==> src/rtl/wb_burst_master.sv <==
// -----------------------------------------------------------------------------
// wb_burst_master
//
// Wishbone B3 initiator for exercising a memory slave. It accepts one command
// at a time. Each command gives a start address, a beat count, a direction
// and a seed, and the block issues one incrementing linear burst:
//   write : every beat carries the pattern (beat byte address ^ seed)
//   read  : every returned beat is compared against that same pattern
// When the burst ends, a one-cycle response reports the mismatch count, the
// first mismatching address, and whether the burst was aborted by a timeout
// or by wb_err_i.
//
// Ports
//   sys_clk, RESETN        clock (rising edge), synchronous active-low reset
//   cmd_valid / cmd_ready  command handshake; ready only while idle
//   cmd_we                 1 = write burst, 0 = read-and-compare burst
//   cmd_addr               start byte address (bits [1:0] ignored)
//   cmd_len                beats minus one
//   cmd_seed               pattern seed
//   rsp_valid              one-cycle completion pulse
//   rsp_err_cnt            mismatching read beats
//   rsp_first_err_addr     byte address of the first mismatch (0 if none)
//   rsp_timeout            burst aborted because the slave stopped answering
//   rsp_bus_err            burst aborted by wb_err_i
//   busy                   a command is in progress
//   wb_*                   Wishbone B3 master signals
// -----------------------------------------------------------------------------
module wb_burst_master #(
    parameter int AW      = 32,
    parameter int DW      = 32,
    parameter int BL      = 5,
    parameter int TIMEOUT = 256
) (
    input  logic          sys_clk,
    input  logic          RESETN,

    input  logic          cmd_valid,
    output logic          cmd_ready,
    input  logic          cmd_we,
    input  logic [AW-1:0] cmd_addr,
    input  logic [BL-1:0] cmd_len,
    input  logic [DW-1:0] cmd_seed,

    output logic          rsp_valid,
    output logic [BL:0]   rsp_err_cnt,
    output logic [AW-1:0] rsp_first_err_addr,
    output logic          rsp_timeout,
    output logic          rsp_bus_err,
    output logic          busy,

    output logic          wb_cyc_o,
    output logic          wb_stb_o,
    output logic          wb_we_o,
    output logic [3:0]    wb_sel_o,
    output logic [AW-1:0] wb_addr_o,
    output logic [DW-1:0] wb_dat_o,
    output logic [2:0]    wb_cti_o,
    output logic [1:0]    wb_bte_o,
    input  logic [DW-1:0] wb_dat_i,
    input  logic          wb_ack_i,
    input  logic          wb_err_i
);

    // The timeout counter only has to reach TIMEOUT-1.
    localparam int TW = (TIMEOUT > 2) ? $clog2(TIMEOUT) : 1;

    localparam logic [2:0] CTI_CLASSIC = 3'b000;
    localparam logic [2:0] CTI_INCR    = 3'b010;
    localparam logic [2:0] CTI_END     = 3'b111;

    typedef enum logic [1:0] {
        S_IDLE  = 2'd0,
        S_BURST = 2'd1,
        S_RESP  = 2'd2
    } state_t;

    state_t state, next_state;

    // Captured command and burst progress
    logic          we_r;
    logic [BL-1:0] len_r;
    logic [DW-1:0] seed_r;
    logic [AW-1:0] addr_r;
    logic [BL-1:0] beat_r;
    logic [TW-1:0] to_cnt;

    // Result registers; they hold until the next command is accepted
    logic [BL:0]   err_cnt;
    logic [AW-1:0] first_err_addr;
    logic          timeout_r;
    logic          bus_err_r;

    logic          last_beat;
    logic          to_expired;
    logic          rd_mismatch;

    // Byte-lane offset bits of the command address are not used
    logic          unused_addr_bits;
    assign unused_addr_bits = &{1'b0, cmd_addr[1:0]};

    // Pattern carried by the beat at byte address a
    function automatic logic [DW-1:0] pattern(input logic [AW-1:0] a,
                                              input logic [DW-1:0] s);
        return DW'(a) ^ s;
    endfunction

    assign last_beat   = (beat_r == len_r);
    assign to_expired  = (to_cnt == TW'(TIMEOUT - 1));
    assign rd_mismatch = (wb_dat_i != pattern(addr_r, seed_r));

    // ---------------- state register ----------------
    always_ff @(posedge sys_clk) begin
        if (!RESETN) begin
            state <= S_IDLE;
        end else begin
            state <= next_state;
        end
    end

    // ---------------- next state and bus outputs ----------------
    always_comb begin
        next_state = state;
        cmd_ready  = 1'b0;
        busy       = 1'b1;
        rsp_valid  = 1'b0;
        wb_cyc_o   = 1'b0;
        wb_stb_o   = 1'b0;
        wb_we_o    = 1'b0;
        wb_sel_o   = 4'h0;
        wb_addr_o  = '0;
        wb_dat_o   = '0;
        wb_cti_o   = CTI_CLASSIC;
        wb_bte_o   = 2'b00;

        case (state)
            S_IDLE: begin
                cmd_ready = 1'b1;
                busy      = 1'b0;
                if (cmd_valid) begin
                    next_state = S_BURST;
                end
            end

            S_BURST: begin
                wb_cyc_o  = 1'b1;
                wb_stb_o  = 1'b1;
                wb_we_o   = we_r;
                wb_sel_o  = 4'hF;
                wb_addr_o = addr_r;
                wb_dat_o  = we_r ? pattern(addr_r, seed_r) : '0;
                if (len_r == '0) begin
                    wb_cti_o = CTI_CLASSIC;
                end else if (last_beat) begin
                    wb_cti_o = CTI_END;
                end else begin
                    wb_cti_o = CTI_INCR;
                end

                // err takes priority over a simultaneous ack
                if (wb_err_i) begin
                    next_state = S_RESP;
                end else if (wb_ack_i) begin
                    if (last_beat) begin
                        next_state = S_RESP;
                    end
                end else if (to_expired) begin
                    next_state = S_RESP;
                end
            end

            S_RESP: begin
                rsp_valid  = 1'b1;
                next_state = S_IDLE;
            end

            default: begin
                next_state = S_IDLE;
            end
        endcase
    end

    // ---------------- command capture, beat tracking, results ----------------
    always_ff @(posedge sys_clk) begin
        if (!RESETN) begin
            we_r           <= 1'b0;
            len_r          <= '0;
            seed_r         <= '0;
            addr_r         <= '0;
            beat_r         <= '0;
            to_cnt         <= '0;
            err_cnt        <= '0;
            first_err_addr <= '0;
            timeout_r      <= 1'b0;
            bus_err_r      <= 1'b0;
        end else begin
            case (state)
                S_IDLE: begin
                    if (cmd_valid) begin
                        we_r           <= cmd_we;
                        len_r          <= cmd_len;
                        seed_r         <= cmd_seed;
                        addr_r         <= {cmd_addr[AW-1:2], 2'b00};
                        beat_r         <= '0;
                        to_cnt         <= '0;
                        err_cnt        <= '0;
                        first_err_addr <= '0;
                        timeout_r      <= 1'b0;
                        bus_err_r      <= 1'b0;
                    end
                end

                S_BURST: begin
                    if (wb_err_i) begin
                        bus_err_r <= 1'b1;
                    end else if (wb_ack_i) begin
                        to_cnt <= '0;
                        addr_r <= addr_r + AW'(4);
                        beat_r <= beat_r + BL'(1);
                        if (!we_r && rd_mismatch) begin
                            err_cnt <= err_cnt + (BL+1)'(1);
                            if (err_cnt == '0) begin
                                first_err_addr <= addr_r;
                            end
                        end
                    end else if (to_expired) begin
                        timeout_r <= 1'b1;
                    end else begin
                        to_cnt <= to_cnt + TW'(1);
                    end
                end

                default: begin
                end
            endcase
        end
    end

    assign rsp_err_cnt        = err_cnt;
    assign rsp_first_err_addr = first_err_addr;
    assign rsp_timeout        = timeout_r;
    assign rsp_bus_err        = bus_err_r;

endmodule

==> config.mk <==
export PLATFORM = asap7
export DESIGN_NAME = wb_burst_master
export DESIGN_NICKNAME = d
export VERILOG_FILES = /design/src/rtl/wb_burst_master.sv
export SDC_FILE = /design/constraint.sdc
export NUM_CORES = 1
export LEC_CHECK = 0
export BUFFER_PORTS_ARGS = -buffer_cell BUFx2_ASAP7_75t_R
export CORE_MARGIN = 1.5
export CORE_UTILIZATION = 31
export CORNER = BC
export DETAILED_ROUTE_END_ITERATION = 8
export GPL_TIMING_DRIVEN = 0
export MAX_ROUTING_LAYER = M5
export PLACE_DENSITY = 0.51
export SYNTH_ARGS = -nofsm -noshare
export SYNTH_HDL_FRONTEND = slang
export SYNTH_SLANG_ARGS = --single-unit
==> constraint.sdc <==
# times in ps, capacitances in fF
create_clock -name sys_clk -period 355 [get_ports sys_clk]
set_input_delay 53.25 -clock sys_clk [delete_from_list [all_inputs] [get_ports sys_clk]]
set_output_delay 53.25 -clock sys_clk [all_outputs]
set_load 2 [all_outputs]
==> run_results.csv, run 1 <==
group,metric,value,unit
critical_path,cp_num_buf_inv,6,
global_routing,grt_overflow,0,
outcome,status,"completed",
timing,holdWs,5.08,ps
synthesis,ys_types,36,
clock_network,ctsRootBufferMaster,"BUFx4",
clock_network,h-tree-depth,4,
clock_network,clock_latency,67,ps
timing,worst_pin_slew,54.6,ps
floorplan,die_w,21.6,um
clock_network,postCtsHoldBufs,0,
timing,setup-tns-final,0,ps
layout,diodes,0,
routing,first_pass_iters,4,
timing,slew_violations,0,
layout,regArea,35.3,um2
clock_network,path_clk_slew,15,ps
routing,wl,3600,um
clock_network,clk_path_buf_depth,2,
floorplan,io_pins,226,
synthesis,synth_top_cell_by_area,"DFFHQNx1",
timing,max-slew-margin-rel,0.829,
pwr,p_leak,88.3,nW
timing,fin_crit_sh,0.961,
clock_network,cts_tree,"built",
synthesis,ys_seq_area_frac,0.327,
layout,drive_gt1_frac,0.473,
timing,rsz0062_at_grt,"false",
critical_path,crit_type,"register to output port",
placement,gp_congestion,0.628,
routing,vias,9066,
routing,drcViolationCount,0,
global_routing,grt_pass1_wl,5120,um
critical_path,critPathArrivalTime,288,ps
floorplan,initial_core_util,0.315,
global_routing,gr-usage-all-layers,0.119,
timing,clock-skew-final,7.61,ps
layout,multi_input_area,62.3,um2
critical_path,cp_max_fo,19,
placement,dp_hpwl,2890,um
global_routing,grt_max_degree,25,
critical_path,cp-start-kind,"register",
pwr,totalPowerFinal,1.74,mW
clock_network,clkSinkCount,121,
timing,min_period,341,ps
routing,wire_per_inst,2.84,um
synthesis,synth_warnings,1,
placement,io_buffers,216,
hold_path,hp-class,"input port to register",
critical_path,critical_path_required,302,ps
routing,drt-vias-per-instance,7.15,
pwr,p_per_area,12900,nW/um2
synthesis,synth_area,108,um2
floorplan,die_area,469,um2
synthesis,synth_top_area_frac,0.327,
global_routing,first_global_vias,8192,
layout,fillers,1821,
clock_network,cts_buffers,17,
critical_path,slowest_stage,"DFFHQNx1",
floorplan,rows,68,
routing,postRouteAntennaNets,0,
timing,hold_viol_final,0,
synthesis,synth.ff_latch_count,121,
flow_run,maxCapViolations,0,
floorplan,core,342,um2
layout,fin_nets,1226,
synthesis,syn_inst,881,
critical_path,cpPeakStageDelay,35,ps
pwr,irDropWorstVdd,4.11,mV
critical_path,crit_chain,"BUFx2 -> INVx1 -> NAND2x1 -> BUFx3 -> BUFx6f -> NOR2x1 -> AND2x2 -> BUFx2 -> BUFx2",
synthesis,synth_area_leaders,"DFFHQNx1 33%, XNOR2x2 9.4%, AO21x1 5.9%, BUFx2 5.5%, OA211x2 5.3%",
floorplan,die_y,21.6,um
critical_path,path_common_cell,"BUFx2",
timing,fmax,2930,MHz
timing,setup_violations,0,
synthesis,postSynthAreaPerCell,0.122,um2
layout,areaGrowthSynthToFinish,25.1,%
critical_path,crit_path_end_kind,"output port",
critical_path,critPathTopFamily,"buffers and inverters",
routing,drt_iter0_drc,178,
metrics by stage:
step                      utilization  cells  area, um2  setup WS (ps)
after floorplan                     -    886        108           81.9
after CTS                       0.394   1268        135           1.80
after detailed placement        0.373   1238        128           33.1
final                           0.394   1268        135           14.0
after global placement          0.373   1238        128           31.3
after global routing            0.394   1268        135           4.69
cell usage in the layout, fill, tap and decap left out, types with 45 or more instances in the layout:
cell	n
NAND2x1	52
NOR2x1	58
AND4x1	45
AND2x2	53
BUFx2	292
OA211x2	49
XNOR2x2	63
AO21x1	73
INVx1	82
DFFHQNx1	121
state kept, by name, summed over array words and instances (netlist names):
signal,count
seed_r,32
addr_r,30
rsp_first_err_addr,30
to_cnt,8
rsp_err_cnt,6
beat_r,5
len_r,5
state,2
rsp_bus_err,1
rsp_timeout,1
we_r,1
power breakdown:
group          internal (mW)  leakage (nW)  switching, mW
clock                  0.475          6.28          0.271
combinational          0.205          62.4          0.192
sequential             0.557          19.7         0.0357
total                   1.24          88.3          0.498
cell usage after synthesis, drive strengths merged:
cell	instances
AOI211	3
OAI22	3
XOR2	1
OR5	5
AO32	10
AND4	45
OAI21	9
NOR2	59
AOI221	1
AO22	12
NAND2	52
DFFHQN	121
AO21	73
AND2	55
OR3	27
BUF	87
OR4	22
AND3	41
INV	82
AOI22	1
AO31	1
TIELO	1
AND5	9
AO221	2
XNOR2	67
AOI21	13
OA21	23
OR2	7
OA211	49
cell type report:
class | count | area share
clock inverter | 9 | 0.0118
inverter | 82 | 0.0266
multi-input combinational | 590 | 0.462
tap | 136 | 0.0294
tie | 6 | 0.00195
clock buffer | 23 | 0.0414
buffer | 85 | 0.0482
timing repair buffer | 216 | 0.117
sequential | 121 | 0.262
per-layer routing:
| layer | vias to the layer above | wire length [um] | track usage |
|---|---|---|---|
| M7 | - | 0 | - |
| M4 | 127 | 367 | 0.0351 |
| M1 | 3486 | - | - |
| M6 | 0 | 0 | - |
| M2 | 4858 | 1580 | 0.226 |
| M5 | 0 | 146 | 0.0271 |
| M3 | 595 | 1510 | 0.162 |
cell families after synthesis:
kind of cell,count (synthesis),synth area share
buffers and inverters,169,0.0940
XOR/XNOR,68,0.102
flip-flops,121,0.327
AND/OR/NAND/NOR,322,0.276
AO/OA/AOI/OAI,200,0.200
other,1,0.000406
worst register-to-register path, stage by stage (launching register included):
cell and delay (ps):
DFFHQNx1 55, XNOR2x2 35, XNOR2x1 17, OR5x1 32, OR4x1 31, OR4x1 46, NAND2x1 27, BUFx2 27
AO21x1 18
what timing repair did:
action / 4_1_cts / 5_1_grt
gates cloned: 0 / 0
gates resized for setup: 2 / 3
setup endpoints to repair: 8 / 6
setup buffers: 0 / 0
final timing paths:
path,start,to,slack [ps],cells past startpoint
max,state[0],wb_cti_o[2],14,9
min,cmd_len[0],len_r[0],5,2
max reg2reg,addr_r[24],rsp_first_err_addr[13],57,8
min reg2reg,to_cnt[7],to_cnt[7],36,1
No activity file was read; power rests on OpenSTA's default activity.
==> run 2, diff against run 1 <==
==> constraint.sdc (replaced) <==
# times in ps, capacitances in fF
create_clock -name sys_clk -period 355 [get_ports sys_clk]
set_input_delay 71 -clock sys_clk [delete_from_list [all_inputs] [get_ports sys_clk]]
set_output_delay 71 -clock sys_clk [all_outputs]
set_load 2 [all_outputs]
==> run 2 against run 1 <==
Compared with the run above: non-clock buffer count is 1 higher; sequential power hardly changed; design area rose by 0.22%; combinational power barely moved; first-iteration DRC count rose by 8.4%; critical path depth is 1 higher; worst setup slack lost 2.4 ps; routed wire length increased by 0.31%; largest cell class unchanged; flip-flop and latch count stayed put; clock skew fell by 0.29 ps.
==> run_results.csv, run 2 (synthesis gave the netlist of run 1 again) <==
group,metric,value,unit
outcome,status,"completed",
pwr,totalPowerFinal,1.74,mW
global_routing,grt_pass1_wl,5130,um
flow_run,maxCapViolations,0,
timing,max-slew-margin-rel,0.777,
placement,place_area,128,um2
floorplan,core,342,um2
critical_path,crit_type,"register to output port",
routing,drcViolationCount,0,
timing,slew_violations,0,
clock_network,h-tree-depth,4,
critical_path,cp-start-kind,"register",
global_routing,first_global_vias,8204,
layout,fin_nets,1227,
timing,clock-skew-final,7.32,ps
layout,areaGrowthSynthToFinish,25.4,%
layout,final_area,135,um2
critical_path,cp_max_fo,10,
layout,largest_reg_flops,32,
clock_network,ctsRootBufferMaster,"BUFx4",
floorplan,io_pins,226,
routing,route.m3.wl,1520,um
pwr,p_leak,88.8,nW
routing,wire_per_inst,2.85,um
routing,drt-vias-per-instance,7.21,
timing,setup-tns-final,0,ps
global_routing,gr-usage-all-layers,0.119,
pwr,p_per_area,12900,nW/um2
routing,top_layer_used,"M5",
routing,drt_iter0_drc,193,
layout,drive_gt1_frac,0.476,
timing,worst_pin_slew,71.2,ps
layout,final_cell_mix,"292 x BUFx2, 121 x DFFHQNx1, 81 x INVx1, 73 x AO21x1, 63 x XNOR2x2",
pwr,swShare,0.287,
timing,setup_violations,0,
pwr,p_int,1.24,mW
routing,wl_m2,1570,um
pwr,irDropWorstVdd,4.12,mV
layout,fillers,1817,
routing,route.m4.wl,368,um
placement,gp_congestion,0.628,
global_routing,grt_max_degree,25,
hold_path,hp-class,"input port to register",
floorplan,die_w,21.6,um
timing,hold_viol_final,0,
critical_path,critPathArrivalTime,272,ps
placement,io_buffers,216,
clock_network,cts_buffers,17,
floorplan,die_area,469,um2
critical_path,rrSetupSlack,56,ps
floorplan,initial_core_util,0.315,
routing,postRouteAntennaNets,0,
critical_path,crit_path_end_kind,"output port",
routing,first_pass_iters,4,
routing,wl,3620,um
layout,top_register,"seed_r",
clock_network,path_clk_slew,16,ps
clock_network,cts_tree,"built",
layout,diodes,0,
placement,dp_hpwl,2890,um
critical_path,critical_path_required,284,ps
global_routing,grt_overflow,0,
routing,vias,9144,
pwr,p_comb_frac,0.230,
floorplan,die_y,21.6,um
timing,rsz0062_at_grt,"false",
clock_network,clk_path_buf_depth,2,
clock_network,clkSinkCount,121,
pwr,switching_power,499,uW
timing,min_period,343,ps
pwr,pwr-share-seq,0.341,
timing,fmax,2910,MHz
floorplan,rows,68,
timing,fin_crit_sh,0.967,
clock_network,clock_latency,66,ps
pwr,clock_power_share,0.429,
layout,final_common_cell,"BUFx2",
## run 2: layout make-up
type | instances | area, um2 | area share
multi-input combinational | 590 | 62.4 | 0.462
sequential | 121 | 35.3 | 0.261
timing repair buffer | 216 | 15.7 | 0.117
buffer | 86 | 6.71 | 0.0496
clock buffer | 23 | 5.58 | 0.0413
tap | 136 | 3.97 | 0.0293
inverter | 82 | 3.62 | 0.0268
clock inverter | 9 | 1.59 | 0.0118
tie | 6 | 0.262 | 0.00194
## run 2: timing repair
action | CTS | global route
hold buffers | 0 | 0
resized for setup | 10 | 3
hold endpoints to repair | 0 | 0
setup buffers | 0 | 0
setup endpoints to repair | 9 | 1
gates cloned | 0 | 0
## run 2: power by group through the flow
stage | logic [mW] | clock network, mW | registers [mW]
3_5_place_dp | 0.397 | 0 | 0.609
3_3_place_gp | 0.398 | 0 | 0.608
5_1_grt | 0.417 | 0.768 | 0.595
4_1_cts | 0.400 | 0.750 | 0.593
6_report | 0.400 | 0.745 | 0.593
2_1_floorplan | 0.311 | 0 | 0.602
## run 2: worst max-delay path, stage by stage, from the launching register on
cell,delay (ps)
DFFHQNx1,36
BUFx3,21
INVx3,12
NAND2x2,13
BUFx6f,19
BUFx6f,19
BUFx6f,18
NOR2x1,13
AND2x2,18
BUFx2,13
BUFx2,14
## run 2: through the flow
step	instances	setup WS [ps]	utilization	hold WS (ps)
after detailed placement	1238	15.4	0.373	35.7
after global placement	1238	13.5	0.373	35.4
after CTS	1269	2.45	0.395	24.3
final	1269	11.7	0.395	23.2
after floorplan	886	64.2	-	34.1
after global routing	1269	2.70	0.395	21.2
## run 2: path summary, 6_finish.rpt
| kind | start | to | depth (start not counted) |
|---|---|---|---|
| worst max register to register | addr_r[24] | rsp_first_err_addr[13] | 8 |
| worst min-delay path | cmd_len[0] | len_r[0] | 2 |
| worst min register to register | to_cnt[7] | to_cnt[7] | 1 |
| worst max-delay path | state[0] | wb_cti_o[2] | 10 |
## run 2: per-layer routing
metal  vias to the layer above  track usage
M3                         618        0.163
M6                           0            -
M2                        4904        0.226
M7                           -            -
M5                           0       0.0271
M4                         133       0.0354
M1                        3489            -
